===== src/rtl/fetch_unit.sv =====
// fetch_unit: in-order instruction prefetcher with a credit-checked prefetch buffer.
//
// Issues sequential word fetches to an in-order instruction memory. Every request
// reserves a slot in the prefetch buffer before it is issued, so a kept response can
// always be written without stalling the memory side. A redirect flushes the buffer,
// jumps the fetch PC and marks every response still in flight as stale.
//
// Ports
//   clk_i, rst_i          clock, asynchronous active-high reset
//   fetch_en_i            allow new memory requests
//   redirect_valid_i      flush and jump to redirect_pc_i (usable in the same cycle)
//   redirect_pc_i         jump target
//   instmem_valid_o       request valid, held until instmem_ready_i
//   instmem_ready_i       memory accepts the request
//   instmem_addr_o        request address
//   instmem_rvalid_i      response valid (responses return in request order)
//   instmem_rdata_i       response data
//   inst_valid_o          prefetch buffer head valid
//   inst_ready_i          consumer takes the head entry
//   inst_pc_o, inst_data_o  head entry PC and instruction word
//   outstanding_o         number of requests awaiting a response
//   drop_pending_o        stale responses are still expected
//
// DepthLog2 must be at least 1.
module fetch_unit #(
    parameter int unsigned     Xlen           = 32,
    parameter int unsigned     Ilen           = 32,
    parameter int unsigned     DepthLog2      = 2,
    parameter int unsigned     MaxOutstanding = 2,
    parameter logic [Xlen-1:0] ResetPc        = '0
) (
    input  logic                                  clk_i,
    input  logic                                  rst_i,
    input  logic                                  fetch_en_i,
    input  logic                                  redirect_valid_i,
    input  logic [Xlen-1:0]                       redirect_pc_i,
    input  logic                                  instmem_ready_i,
    output logic                                  instmem_valid_o,
    output logic [Xlen-1:0]                       instmem_addr_o,
    input  logic [Ilen-1:0]                       instmem_rdata_i,
    input  logic                                  instmem_rvalid_i,
    output logic                                  inst_valid_o,
    input  logic                                  inst_ready_i,
    output logic [Xlen-1:0]                       inst_pc_o,
    output logic [Ilen-1:0]                       inst_data_o,
    output logic [$clog2(MaxOutstanding+1)-1:0]   outstanding_o,
    output logic                                  drop_pending_o
);

    localparam int unsigned Depth = 2 ** DepthLog2;
    localparam int unsigned PtrW  = DepthLog2;
    localparam int unsigned CntW  = DepthLog2 + 1;
    localparam int unsigned OutW  = $clog2(MaxOutstanding + 1);
    localparam int unsigned TagW  = (MaxOutstanding > 1) ? $clog2(MaxOutstanding) : 1;

    // Fetch PC and request bookkeeping
    logic [Xlen-1:0] pc_q, pc_d;
    logic [OutW-1:0] out_q, out_d;
    logic [OutW-1:0] drop_q, drop_d;

    // Tag queue: PC of each request still awaiting its response, oldest at tag_rd_q
    logic [Xlen-1:0] tag_q [MaxOutstanding];
    logic [TagW-1:0] tag_wr_q, tag_wr_d;
    logic [TagW-1:0] tag_rd_q, tag_rd_d;

    // Prefetch buffer
    logic [Xlen-1:0] buf_pc_q   [Depth];
    logic [Ilen-1:0] buf_data_q [Depth];
    logic [PtrW-1:0] rd_ptr_q, rd_ptr_d;
    logic [PtrW-1:0] wr_ptr_q, wr_ptr_d;
    logic [CntW-1:0] cnt_q, cnt_d;

    logic            out_ok;
    logic            credit_ok;
    logic            req_valid;
    logic            req_fire;
    logic [Xlen-1:0] req_addr;
    logic            rsp_fire;
    logic            buf_push;
    logic            buf_pop;

    function automatic logic [TagW-1:0] tag_next(input logic [TagW-1:0] p);
        if (p == TagW'(MaxOutstanding - 1)) begin
            return '0;
        end
        return p + TagW'(1);
    endfunction

    // A request is only issued if its response is guaranteed a buffer slot.
    assign out_ok    = 32'(out_q) < 32'(MaxOutstanding);
    assign credit_ok = (32'(out_q) + 32'(cnt_q)) < 32'(Depth);
    assign req_valid = !rst_i && fetch_en_i && out_ok && credit_ok;
    assign req_addr  = redirect_valid_i ? redirect_pc_i : pc_q;
    assign req_fire  = req_valid && instmem_ready_i;

    // A response with nothing outstanding is a protocol error and is ignored.
    assign rsp_fire  = instmem_rvalid_i && (out_q != '0);
    // Responses in a redirect cycle or while stale ones remain are discarded.
    assign buf_push  = rsp_fire && !redirect_valid_i && (drop_q == '0);
    assign buf_pop   = inst_valid_o && inst_ready_i;

    always_comb begin
        pc_d     = pc_q;
        out_d    = out_q;
        drop_d   = drop_q;
        tag_wr_d = tag_wr_q;
        tag_rd_d = tag_rd_q;
        rd_ptr_d = rd_ptr_q;
        wr_ptr_d = wr_ptr_q;
        cnt_d    = cnt_q;

        if (req_fire) begin
            pc_d     = req_addr + Xlen'(4);
            tag_wr_d = tag_next(tag_wr_q);
        end else if (redirect_valid_i) begin
            pc_d = redirect_pc_i;
        end

        // Dropped responses still retire their tag to keep the queue aligned.
        if (rsp_fire) begin
            tag_rd_d = tag_next(tag_rd_q);
        end

        case ({req_fire, rsp_fire})
            2'b10:   out_d = out_q + OutW'(1);
            2'b01:   out_d = out_q - OutW'(1);
            default: out_d = out_q;
        endcase

        if (redirect_valid_i) begin
            // Every request outstanding before this cycle is stale; the one answered
            // in this cycle is already being discarded. A request accepted now is new.
            drop_d   = out_q - OutW'(rsp_fire);
            rd_ptr_d = '0;
            wr_ptr_d = '0;
            cnt_d    = '0;
        end else begin
            if (rsp_fire && (drop_q != '0)) begin
                drop_d = drop_q - OutW'(1);
            end
            if (buf_push) begin
                wr_ptr_d = wr_ptr_q + PtrW'(1);
            end
            if (buf_pop) begin
                rd_ptr_d = rd_ptr_q + PtrW'(1);
            end
            case ({buf_push, buf_pop})
                2'b10:   cnt_d = cnt_q + CntW'(1);
                2'b01:   cnt_d = cnt_q - CntW'(1);
                default: cnt_d = cnt_q;
            endcase
        end
    end

    always_ff @(posedge clk_i or posedge rst_i) begin
        if (rst_i) begin
            pc_q     <= ResetPc;
            out_q    <= '0;
            drop_q   <= '0;
            tag_wr_q <= '0;
            tag_rd_q <= '0;
            rd_ptr_q <= '0;
            wr_ptr_q <= '0;
            cnt_q    <= '0;
        end else begin
            pc_q     <= pc_d;
            out_q    <= out_d;
            drop_q   <= drop_d;
            tag_wr_q <= tag_wr_d;
            tag_rd_q <= tag_rd_d;
            rd_ptr_q <= rd_ptr_d;
            wr_ptr_q <= wr_ptr_d;
            cnt_q    <= cnt_d;
        end
    end

    // Storage arrays need no reset; validity is tracked by the pointers and counts.
    always_ff @(posedge clk_i) begin
        if (req_fire) begin
            tag_q[tag_wr_q] <= req_addr;
        end
        if (buf_push) begin
            buf_pc_q[wr_ptr_q]   <= tag_q[tag_rd_q];
            buf_data_q[wr_ptr_q] <= instmem_rdata_i;
        end
    end

    assign instmem_valid_o = req_valid;
    assign instmem_addr_o  = req_addr;
    assign inst_valid_o    = (cnt_q != '0);
    assign inst_pc_o       = buf_pc_q[rd_ptr_q];
    assign inst_data_o     = buf_data_q[rd_ptr_q];
    assign outstanding_o   = out_q;
    assign drop_pending_o  = (drop_q != '0);

endmodule


===== config.mk =====
export PLATFORM = asap7
export DESIGN_NAME = fetch_unit
export DESIGN_NICKNAME = d
export VERILOG_FILES = /design/src/rtl/fetch_unit.sv
export SDC_FILE = /design/constraint.sdc
export NUM_CORES = 1
export LEC_CHECK = 0
export ABC_AREA = 1
export BUFFER_PORTS_ARGS = -buffer_cell BUFx3_ASAP7_75t_R
export CAP_MARGIN = 20
export CORE_MARGIN = 1.5
export CORE_UTILIZATION = 60
export CORNER = BC
export DETAILED_ROUTE_END_ITERATION = 10
export PLACE_DENSITY_LB_ADDON = 0.12
export SETUP_SLACK_MARGIN = 20.0
export SYNTH_ARGS = -nofsm -noshare
export SYNTH_HDL_FRONTEND = slang
export SYNTH_SLANG_ARGS = --single-unit

===== constraint.sdc =====
# times in ps, capacitances in fF
create_clock -name clk_i -period 420 [get_ports clk_i]
set_input_delay 21 -clock clk_i [delete_from_list [all_inputs] [get_ports clk_i]]
set_output_delay 21 -clock clk_i [all_outputs]
set_load 0.5 [all_outputs]

# Word-level counts from Yosys, hierarchy flattened
# Memory sizes are Yosys's and may differ from the RTL's.
# Index checks and enable logic that the tools add are counted.
[word_totals]
n_memories = 3
word_cells = 72
ramBits = 320
input_bits = 71
output_inout_bits = 101
ff_bits = 45
[memory_table]
columns = ["name", "words", "word_bits", "read_ports", "rd_ports_with_merged_regs", "wr", "line_no", "source"]
rows = [
  ["buf_data_q", 4, 32, 1, 0, 1, "68", "logic [Ilen-1:0] buf_data_q [Depth];"],
  ["buf_pc_q", 4, 32, 1, 0, 1, "67", "logic [Xlen-1:0] buf_pc_q [Depth];"],
  ["tag_q", 2, 32, 1, 0, 1, "62", "logic [Xlen-1:0] tag_q [MaxOutstanding];"],
]
[op_classes]
n_eq_ne = 4
reduce_logical = 20
magnitude_cmp = 2
n_addsub = 12
n_mux = 23
[op_table]
columns = ["operator", "n"]
rows = [
  ["32-bit 2-to-1 mux", 2],
  ["32-bit by 3-bit adder with 32-bit output, second input constant", 1],
  ["1-bit 2-to-1 mux", 12],
  ["2-bit 2-to-1 mux", 6],
  ["2-bit nonzero test", 6],
  ["1-bit logical AND", 9],
  ["2-bit by 1-bit adder with 2-bit output, second input constant", 3],
  ["3-bit case mux with 2 select lines", 1],
  ["3-bit nonzero test", 2],
  ["2-bit by 3-bit adder with 4-bit output", 1],
  ["2-bit by 1-bit equality test with 1-bit output, second input constant", 2],
  ["2-bit equality test, second input constant", 2],
  ["4-bit by 3-bit < comparator with 1-bit output, second input constant", 1],
  ["2-bit case mux with 2 select lines", 1],
  ["2-bit by 1-bit subtractor with 2-bit output, second input constant", 2],
  ["3-bit by 1-bit adder with 3-bit output, second input constant", 1],
  ["3-bit 2-to-1 mux", 1],
  ["3-bit by 1-bit subtractor with 3-bit output, second input constant", 1],
  ["1-bit adder, second input constant", 2],
  ["1-bit zero test", 2],
  ["2-bit zero test", 1],
  ["2-bit < comparator, second input constant", 1],
  ["2-bit by 1-bit subtractor with 2-bit output", 1],
]

# Longest topological paths before layout
# Gate-level depths: netlist (run 1).
[depth]
depth_word = 7
mapped_depth = 13
mapped_depth_nobuf = 11

# Least setup slack after synthesis (run 1)
# OpenSTA, ideal clock, no wires.
[synth_path]
path_kind = "input port to flip-flop"
from = "in rst_i"
to = "reg pc_q[20]"
required_ps = 405.3
setup_slack_ps = 112.5
setup_time_ps = 14.7
stages = 10
path_buffers = 2
t_arrival_ps = 292.8
cell_sequence = "INVx1 > NAND2x1 > NOR2x1 > NAND3x1 > BUFx3 > INVx1 > BUFx3 > NAND3x1 > NOR3x1 > XOR2x2"
[synth_via]
elab_chain_cells = 6
[synth_rtl]
columns = ["element", "line_no", "source"]
rows = [
  ["start, declared", "33", "input logic rst_i,"],
  ["1-bit zero test (no line)", "--", ""],
  ["1-bit logical AND (3 in series)", "92", "assign req_valid = !rst_i && fetch_en_i && out_ok && credit_ok;"],
  ["1-bit logical AND", "94", "assign req_fire = req_valid && instmem_ready_i;"],
  ["32-bit 2-to-1 mux", "112", "if (req_fire) begin"],
  ["net pc_d[20]", "57", "logic [Xlen-1:0] pc_q, pc_d;"],
  ["end signal, assigned", "157", "pc_q <= ResetPc;"],
  ["end signal, assigned", "166", "pc_q <= pc_d;"],
  ["end, declared", "57", ""],
]
# The timed path passes the listed nets, and every way through them passes these cells.
# A chain may end at the register's enable or synchronous reset.

# Worst setup path in the final report (run 1)
[layout_path]
from = "reg rd_ptr_q[0]"
to = "out inst_data_o[28]"
[layout_via]
elab_chain_cells = 1
[layout_rtl]
columns = ["element", "line_no", "source"]
rows = [
  ["start, declared", "69", "logic [PtrW-1:0] rd_ptr_q, rd_ptr_d;"],
  ["start signal, assigned", "171", "rd_ptr_q <= rd_ptr_d;"],
  ["memory 4 x 32 bit", "--", ""],
  ["end, declared", "45", "output logic [Ilen-1:0] inst_data_o,"],
]
# Every way passes these cells.

==> results of run 1 <==
==> sequential cells by signal, summed over array words and instances, names as in the netlist <==
| register | count |
|---|---|
| tag_q | 64 |
| tag_wr_q | 1 |
| cnt_q | 3 |
| drop_q | 2 |
| pc_q | 32 |
| buf_pc_q | 128 |
| wr_ptr_q | 2 |
| tag_rd_q | 1 |
| buf_data_q | 128 |
| outstanding_o | 2 |
| rd_ptr_q | 2 |
==> worst max-delay path, delay by kind of cell (launching register included) <==
family                 cells  cell delay [ps]
AO/OA/AOI/OAI              2               62
buffers and inverters      2               45
flip-flops                 1               51
AND/OR/NAND/NOR            1               12
==> worst max path at each step <==
stage | endpoint | slack, ps | cells after the start
6_report | inst_data_o[28] | 84 | 5
5_1_grt | inst_pc_o[4] | 72 | 6
4_1_cts | inst_pc_o[4] | 80 | 6
3_5_place_dp | tag_q[1][11] | 114 | 7
3_3_place_gp | tag_q[1][14] | 117 | 7
2_1_floorplan | pc_q[20] | 112 | 10
==> metal layers <==
layer	global-route usage [%]	part of all wire [%]	up-vias
M5	2.37	2.8	0
M7	0	0	-
M2	26.2	39	9658
M3	23.1	49	968
M1	-	-	7132
M6	0	0	0
M4	2.81	9.4	144
==> logic make-up (layout without fill, tap and decap cells) <==
kind of cell / Yosys count / after routing
AO/OA/AOI/OAI: 670 / 670
XOR/XNOR: 28 / 28
adder cells (fa/ha/maj): 1 / 1
buffers and inverters: 218 / 605
flip-flops: 365 / 365
other: 1 / 45
AND/OR/NAND/NOR: 659 / 659
==> power by group through the flow <==
stage	clock network (mW)	logic [mW]	registers, mW
floorplan	0	1.65	2.33
global placement	0	2.06	2.38
detailed placement	0	2.08	2.38
CTS	1.05	2.17	2.34
global route	1.09	2.28	2.36
finish	1.04	2.17	2.34
==> per-stage QoR <==
step | instance area (um^2) | hold slack (ps)
global route | 292 | 1.59
global placement | 264 | 38.3
CTS | 292 | 0.538
detailed placement | 264 | 38.5
finish | 292 | 4.71
floorplan | 252 | 24.6
==> Yosys cell counts <==
cell type and count:
DFFHQNx1 320, INVx2 3, BUFx12f 1, OAI22x1 3
DFFASRHQNx1 45, NAND2x1 147, FAx1 1, AO21x1 618
NAND3x2 1, BUFx4f 1, NOR2x1 413, AND2x2 12
OR4x1 1, TIEHIx1 1, NAND2x2 10, AND4x1 3
OR2x2 2, NAND3x1 15, BUFx6f 4, XOR2x1 1
AND3x1 44, INVx1 79, OA21x2 7, NOR3x1 4
BUFx2 116, XNOR2x2 3, OAI21x1 33, NOR2x2 7
BUFx3 14, XOR2x2 24, AO32x1 1, AOI21x1 8
==> layout make-up <==
type	count	area (um^2)	share of cell area (%)
Clock buffer	71	9.83	3.36
Clock inverter	5	0.365	0.125
Inverter	82	3.67	1.26
Multi-Input combinational cell	1358	126	42.9
Sequential cell	365	110	37.8
Tap cell	150	4.37	1.50
Tie cell	45	1.97	0.673
Timing Repair Buffer	447	36.2	12.4
==> summary.txt, run 1 <==
Layout
  • Most common cell after layout, fill and taps aside: AO21x1
  • Most frequent cells in the layout: 618 x AO21x1, 412 x NOR2x1, 320 x DFFHQNx1
  • Filler cells: around 2100
  • Non-filler cells, final: ~2500
  • Final Util: 70.9%
  • Layout cell share with drive strength beyond 1: ~25%
  • Antenna cell count: 0
  • Area grow syn2layout: 17.0%
  • Nets: 2413

Route
  • Vias: between 15000 and 20000
  • Routed Antenna Nets: 0
  • Residual DRC: 0
  • M3 wire len: about 2.5 mm
  • DR WL M4: 490 um
  • Pre-antenna DRT Iters: 4
  • Routed length on M2: between 2 and 2.5 mm
  • DR WL/cell: 2.06 um
  • Vias/cell: 7.10
  • Initial DRC count: 313
  • DRT Wirelength: 5.20 mm

Floorplan
  • IO Pins: 172
  • Die area: 548 um^2
  • Die Width: 23.4 um
  • CORE AREA: 412 um^2
  • Die Y: 23.4 um
  • Row Count: 75
  • Initial core utilization: between 60% and 70%

STA
  • Min setup slack post-route: 84.2 ps
  • Max-slew violations: 0
  • Measured slew at the worst slew-check pin: 239 ps
  • Final Skew: 4.83 ps
  • Clock period minus worst slack: roughly 340 ps
  • Slew headroom: 25.2%
  • Final period util: 79.9%
  • Final setup fails: 0
  • F_max: 2980 MHz
  • Final hold vios: 0
  • Fin Setup TNS: 0 ps
  • RSZ-0062 raised after global routing: false

Clock tree
  • TritonCTS buffer count: 42
  • Clk sinks: between 300 and 400
  • # Post-CTS Setup Buffers: 0
  • CTS tree: built
  • Hold bufs inserted after CTS: 254
  • Post-CTS resize count: 0
  • Max H-tree Level: 2
  • Clk Latency, worst-skew pair: 74 ps
  • CTS root buf: BUFx4
  • Clock transition at path regs: approximately 13 ps
  • CTS max path bufs: 3

Min path
  • Hold Crit Class: in -> async

Worst setup path
  • Worst-path cell with the longest stage delay: DFFASRHQNx1
  • Crit path kind: reg -> out
  • CP endpoint kind: output pin
  • CP max stage delay: 51 ps
  • Most used cell, CP: AO21x1
  • CP Launch Point: rd_ptr_q[0]
  • CP Launch Type: register
  • RR Startpoint: cnt_q[0]
  • Crit path DAT: 315 ps
  • R2r endpoint: tag_q[1][12]
  • R2R Setup Slk: 109 ps
  • Req. time, crit path: 399 ps
  • Cell Chain, Critical Path: BUFx6f -> AO21x1 -> AO21x1 -> NAND2x1 -> BUFx3
  • Worst R2R Path Depth: 7
  • Crit path max fanout: about 130

Synthesis
  • Yosys cell types: 32
  • Yosys warnings: 1
  • Largest family of logic cells by synthesized area: simple AND/OR/NAND/NOR gates
  • Register area share after synthesis: approximately 44%
  • Synthesized cell area: 250 um^2
  • Adder-cell share of the synthesized area: less than 1%
  • Leading post-synthesis cells by cell area: DFFHQNx1 37%, AO21x1 22%, NOR2x1 14%
  • Xor/xnor share of the synthesized area: 1.80%
  • Yosys top cell area share: 37.4%
  • Syn_area_per_cell: about 0.13 um^2
  • Post-synthesis register bit count: 365
  • Compound-gate portion of the synthesized area: 24.1%
  • Simple-Gate Fraction of Synth Area: 24.1%
  • Post-synth top area cell: DFFHQNx1
  • Cells after synthesis: 1942

Global routing
  • Largest net degree at the start of global routing: 129
  • Gr usage total: 11.2%
  • First-pass GRT wire length: 8.33 mm
  • Vias in the first global route: 16737
  • Gr ovfl total: 0

Pwr
  • VDD IR max: 7.89 mV
  • P per Cell Area: 19000 nW/um^2
  • Int Pwr: roughly 3.8 mW
  • Static Leak: 172 nW
  • Clk pwr share: 18.7%
  • Switch share: 31.4%
  • Sequential share of power: between 40% and 50%
  • Power share of the combinational group: 39.1%
  • NetSw: 1.75 mW
  • Final Power: ~5.6 mW

Place
  • Dpl ws: 114 ps
  • Final Wtd Congestion: roughly 0.55
  • PortBufs: 171
  • Placed Instances: approximately 2200
  • Hpwl dp: 3.20 mm

Job
  • # Max-Cap Violations: 0

Status
  • Status: complete, no violations
No activity file was read; power rests on OpenSTA's default activity.
==> inputs of run 2 (changes only) <==
- clock period: 420 -> 310 ps (I/O delays scaled with it)
==> run 2 against run 1 <==
Compared with the run above:
- register-to-register slack got worse by 80 ps
- largest power group unchanged
- count of clock-buffer cells in the layout decreased by 1
- non-clock buffer count increased by 69
- setup slack got worse by 69 ps
- design area increased by 2.2%
- die area unchanged
- first-iteration DRC count increased by 29%
- sequential power increased by 35%
- clock power increased by 36%
- clock skew increased by 1.3 ps
- cell count increased by 2.7%
- sequential cell count unchanged
==> summary.txt, run 2 (same netlist as run 1, synthesis figures left out) <==
Floorplan
  • Row Count: 75 (unchanged)
  • CORE AREA: 412 um^2 (unchanged)
  • IO Pins: 172 (unchanged)
  • Initial core utilization: 60.6% (unchanged)
  • Die Y: 23.4 um (unchanged)
  • Die Width: 23.4 um (unchanged)
  • Die area: 548 um^2 (unchanged)

STA
  • Final setup fails: 0 (unchanged)
  • Final period util: 95.0%
  • RSZ-0062 raised after global routing: false
  • Min setup slack post-route: 15.6 ps (-68.7 ps)
  • F_max: 3400 MHz
  • Final Skew: 6.14 ps (+1.31 ps)
  • Slew headroom: 53.4% (+28 points)
  • Max-slew violations: 0 (unchanged)
  • Clock period minus worst slack: 294 ps
  • Hold slack: 2.61 ps (-2.10 ps)
  • Final hold vios: 0 (unchanged)
  • Fin Setup TNS: 0 ps (unchanged)
  • Measured slew at the worst slew-check pin: 149 ps (-90.3 ps)

Route
  • Residual DRC: 0 (unchanged)
  • Routed Antenna Nets: 0 (unchanged)
  • DRT Wirelength: 5.34 mm (+2.7%)
  • M3 wire len: 2.59 mm (+2.7%)
  • Routed length on M2: 2.05 mm (+0.88%)
  • Vias/cell: 7.06 (-0.50%)
  • DR WL M4: 548 um (+12%)
  • DR WL/cell: 2.06 um (about the same)
  • Pre-antenna DRT Iters: 4 (unchanged)
  • Vias: 18286 (+2.1%)
  • Initial DRC count: 403 (+29%)

Global routing
  • Largest net degree at the start of global routing: 76 (-41%)
  • Gr ovfl total: 0 (unchanged)
  • First-pass GRT wire length: 8.53 mm (+2.4%)
  • Vias in the first global route: 17089 (+2.1%)
  • Gr usage total: 11.5% (+0.30 points)

Worst setup path
  • CP endpoint kind: output pin
  • Critical Path End: inst_pc_o[0]
  • R2r endpoint: pc_q[31]
  • RR Startpoint: cnt_q[0]
  • Cell Chain, Critical Path: BUFx6f -> BUFx10 -> AO21x1 -> AO21x1 -> NAND2x1 -> BUFx3
  • CP Launch Type: register
  • Most used cell, CP: AO21x1
  • R2R Setup Slk: 30 ps (-80 ps)
  • Req. time, crit path: 295 ps (-105 ps)
  • CP top delay family: compound AO/OA/AOI/OAI gates
  • Worst R2R Path Depth: 11 (+4)
  • CP Launch Point: rd_ptr_q[0]
  • Crit path kind: reg -> out
  • Worst-path cell with the longest stage delay: DFFASRHQNx1
  • Cell count along the critical path: 6 (+1)
  • Crit path DAT: 279 ps (-36 ps)
  • CP max stage delay: 42 ps (-9 ps)
  • Crit path max fanout: 75 (-41%)
  • Buf/Inv on CP: 3 (+1)

Layout
  • Registers with the most flip-flops: buf_data_q (128), buf_pc_q (128), tag_q (64)
  • Layout cell share with drive strength beyond 1: 27.2% (+2.1 points)
  • Antenna cell count: 0 (unchanged)
  • Most common cell after layout, fill and taps aside: AO21x1
  • Most frequent cells in the layout: 618 x AO21x1, 412 x NOR2x1, 320 x DFFHQNx1
  • Design Area, Final: 299 um^2 (+2.2%)
  • Final Util: 72.5% (+1.6 points)
  • Nets: 2482 (+2.9%)
  • Area grow syn2layout: 19.6%
  • Non-filler cells, final: 2590 (+2.7%)

Clock tree
  • CTS max path bufs: 3 (unchanged)
  • Clk Latency, worst-skew pair: 75 ps (about the same)
  • CTS root buf: BUFx4
  • Max H-tree Level: 2 (unchanged)
  • Clk sinks: 365 (unchanged)
  • Clock transition at path regs: 12 ps (about the same)
  • TritonCTS buffer count: 42 (unchanged)
  • CTS tree: built

Pwr
  • P per Cell Area: 25300 nW/um^2 (+33%)
  • VDD IR max: 9.31 mV (+18%)
  • Final Power: 7.55 mW (+36%)
  • Static Leak: 179 nW (+3.9%)

Place
  • PortBufs: 171 (unchanged)
  • Post-Place Cell Area: 267 um^2 (+1.3%)
  • Dpl ws: 43.6 ps (-70.7 ps)
  • Final Wtd Congestion: 0.539 (-2.0%)
  • Hpwl dp: 3.41 mm (+6.6%)
  • Placed Instances: 2223 (+1.4%)

Job
  • # Max-Cap Violations: 0 (unchanged)

Status
  • Status: complete, no violations

Min path
  • Hold Crit Class: in -> async
-- run 2: layout make-up --
class / instances / area [um^2]
inverter: 82 / 3.72
tap: 150 / 4.37
tie: 45 / 1.97
fill: 2103 / 114
sequential: 365 / 110
clock inverter: 4 / 0.248
multi-input combinational: 1358 / 126
timing repair buffer: 516 / 42.6
clock buffer: 70 / 9.91
-- run 2: worst min-delay path by stage --
stage	from	endpoint	cells past startpoint
after floorplan	instmem_rdata_i[0]	buf_data_q[0][0]	1
after global placement	instmem_rdata_i[6]	buf_data_q[1][6]	2
after detailed placement	instmem_rdata_i[0]	buf_data_q[0][0]	2
after CTS	instmem_rdata_i[6]	buf_data_q[3][6]	6
after global routing	instmem_rdata_i[10]	buf_data_q[2][10]	6
final	rst_i	outstanding_o[1]	6
-- run 2: metal layers --
layer,part of all wire (%),global-route usage (%)
M7,0,0
M6,0,0
M5,2.6,2.46
M4,10,2.75
M3,49,23.6
M2,38,27.1
-- run 2: where the power goes --
part	total, mW	leakage [nW]	switching (mW)	internal (mW)
combinational	2.98	121	1.34	1.64
sequential	3.15	49.7	0.396	2.76
clock	1.41	8.33	0.631	0.782
-- run 2: what timing repair did --
action / in CTS / in global routing
resized for setup: 2 / 3
endpoints found under the hold margin: 281 / 0
setup buffers: 0 / 1
hold buffers: 292 / 0
setup endpoints to repair: 31 / 62
pin swaps: 0 / 8
-- run 2: worst min-delay path, delay by kind of cell --
kind / cells / cell delay (ps)
buf+inv: 6 / 89
==> inputs of run 3 (changes only) <==
- CORE_ASPECT_RATIO: not set -> 2
==> run 3 against run 2 <==
Compared with the run above:
- clock power fell by 18%
- non-clock buffer count fell by 49
- setup slack improved by 8.2 ps
- die area up 1.3%
- count of clock-buffer cells in the layout shrank 44
- sequential cell count did not move
- first-iteration DRC count decreased by 32%
- critical path depth unchanged
- sequential share of layout area up 0.72 points
- via count is 2.9% lower
- power fell by 4.0%
- critical path type unchanged
- largest cell class unchanged
- highest routed layer unchanged
==> summary.txt, run 3 (same netlist as run 1, synthesis figures left out) <==
Floorplan
  • Die Width: 17.4 um (-26%)
  • Initial core utilization: 60.8% (+0.17 points)
  • CORE AREA: 411 um^2 (-0.28%)
  • Die Y: 31.9 um (+36%)
  • IO Pins: 172 (unchanged)
  • Die area: 555 um^2 (+1.3%)
  • Row Count: 106 (+41%)

Global routing
  • Largest net degree at the start of global routing: 129 (+70%)
  • Most Crowded Layer GR: M3
  • GR Layer Usage M4: 2.14% (-0.61 points)
  • Gr usage total: 11.2% (-0.27 points)
  • First-pass GRT wire length: 8.32 mm (-2.5%)
  • M2 usage: 24.4% (-2.6 points)
  • M3 GRT Util: 25.4% (+1.8 points)
  • Vias in the first global route: 16660 (-2.5%)
  • Gr ovfl total: 0 (unchanged)

Layout
  • Layout cell share with drive strength beyond 1: 24.3% (-2.9 points)
  • Most common cell after layout, fill and taps aside: AO21x1
  • Final Util: 71.3% (-1.2 points)
  • Nets: 2408 (-3.0%)
  • Antenna cell count: 0 (unchanged)
  • Area of the multi-input gates: 126 um^2 (unchanged)
  • Area grow syn2layout: 17.3%
  • Reg area: 110 um^2 (unchanged)
  • Registers with the most flip-flops: buf_data_q (128), buf_pc_q (128), tag_q (64)
  • Most frequent cells in the layout: 618 x AO21x1, 412 x NOR2x1, 320 x DFFHQNx1
  • Filler cells: 2061 (-2.0%)
  • Design Area, Final: 293 um^2 (-1.9%)

Worst setup path
  • Most used cell, CP: AO21x1
  • Worst-path cell with the longest stage delay: DFFASRHQNx1
  • CP max stage delay: 50 ps (+8 ps)
  • CP Launch Type: register
  • CP endpoint kind: output pin
  • Req. time, crit path: 295 ps (about the same)
  • Crit path kind: reg -> out
  • Crit path max fanout: 43 (-43%)
  • Cell Chain, Critical Path: INVx3 -> BUFx6f -> AO21x1 -> AO21x1 -> NAND2x1 -> BUFx3
  • Buf/Inv on CP: 3 (unchanged)
  • Crit path DAT: 271 ps (-8 ps)
  • CP top delay family: buffers and inverters

Status
  • Status: complete, no violations

Clock tree
  • CTS root buf: BUFx8
  • Max H-tree Level: 1 (-1)
  • Clk Latency, worst-skew pair: 67 ps (-8 ps)
  • CTS tree: built
  • CTS max path bufs: 3 (unchanged)
  • Clock transition at path regs: 21 ps (+8 ps)
  • TritonCTS buffer count: 17 (-60%)
  • Clk sinks: 365 (unchanged)

Route
  • Initial DRC count: 273 (-32%)
  • Routed Antenna Nets: 0 (unchanged)
  • Residual DRC: 0 (unchanged)
  • DR WL/cell: 2.05 um (-0.61%)
  • Vias/cell: 6.94 (-1.7%)
  • Vias: 17761 (-2.9%)
  • DRT Wirelength: 5.24 mm (-1.8%)
  • Pre-antenna DRT Iters: 4 (unchanged)

STA
  • Max-slew violations: 0 (unchanged)
  • Final setup fails: 0 (unchanged)
  • RSZ-0062 raised after global routing: false
  • Final Skew: 7.67 ps (+1.54 ps)
  • Measured slew at the worst slew-check pin: 141 ps (-7.80 ps)
  • Slew headroom: 55.8% (+2.4 points)
  • Final period util: 92.3% (-2.6 points)
  • F_max: 3490 MHz (+2.9%)
  • Clock period minus worst slack: 286 ps (-8.18 ps)
  • Fin Setup TNS: 0 ps (unchanged)
  • Final hold vios: 0 (unchanged)

Place
  • Hpwl dp: 3.47 mm (+1.5%)
  • Final Wtd Congestion: 0.551 (+2.3%)
  • PortBufs: 171 (unchanged)
  • Post-Place Cell Area: 269 um^2 (+0.58%)

Pwr
  • P per Cell Area: 24700 nW/um^2 (-2.2%)
  • VDD IR max: 9.69 mV (+4.1%)
  • Static Leak: 173 nW (-3.1%)

Job
  • # Max-Cap Violations: 0 (unchanged)

Min path
  • Hold Crit Class: in -> reg
run 3: per-layer routing:
metal | up-vias | wire length [um] | share of wire [%]
M7 | - | 0 | 0
M6 | 0 | 0 | 0
M5 | 0 | 111 | 2.1
M4 | 88 | 465 | 8.9
M3 | 989 | 2760 | 53
M2 | 9583 | 1900 | 36
M1 | 7101 | - | -
run 3: through the flow:
step,worst slack [ps],power (mW),std cells,hold WS (ps)
global route,20.5,7.48,2558,0.630
finish,23.8,7.25,2558,1.22
detailed placement,50.4,6.04,2286,33.0
CTS,25.6,7.26,2548,0.153
floorplan,61.8,5.40,1986,19.1
global placement,52.6,6.00,2286,32.8
run 3: worst paths after layout:
path / from / endpoint / slack [ps] / cells after the start
worst max-delay path: rd_ptr_q[0] / inst_data_o[11] / 24 / 6
worst min-delay path: redirect_pc_i[24] / pc_q[24] / 1 / 6
worst max register to register: cnt_q[0] / pc_q[31] / 43 / 11
worst min register to register: outstanding_o[1] / drop_q[1] / 43 / 1
max in group asynchronous: rst_i / pc_q[21] / 267 / 5
min in group asynchronous: rst_i / pc_q[11] / 7 / 5
run 3: power by group:
group          switching (mW)  total (mW)  internal, mW
sequential              0.398        3.15          2.75
combinational            1.32        2.94          1.62
clock                   0.595        1.16         0.564
total                    2.31        7.25          4.93
run 3: area by class of cell:
type | count | share of cell area, %
Multi-Input combinational cell | 1358 | 42.8
Sequential cell | 365 | 37.7
Timing Repair Buffer | 467 | 13.2
Clock buffer | 26 | 2.14
Tap cell | 212 | 2.11
Inverter | 82 | 1.26
Tie cell | 45 | 0.672
Clock inverter | 3 | 0.0896
run 3: repair_timing:
action	in CTS	in global routing
setup buffers	0	0
gates resized for setup	0	6
hold buffers	233	10
hold endpoints to repair	274	19
endpoints found under the setup margin	0	31
run 3: worst register-to-register path: stages (launching register included):
cell and delay, ps:
DFFASRHQNx1 59, INVx1 18, NAND2x1 12, NAND3x1 27, NOR2x1 31, INVx1 26, NOR2x2 19, INVx2 10
NOR2x1 9, NAND2x1 13, XOR2x1 16, BUFx2 14
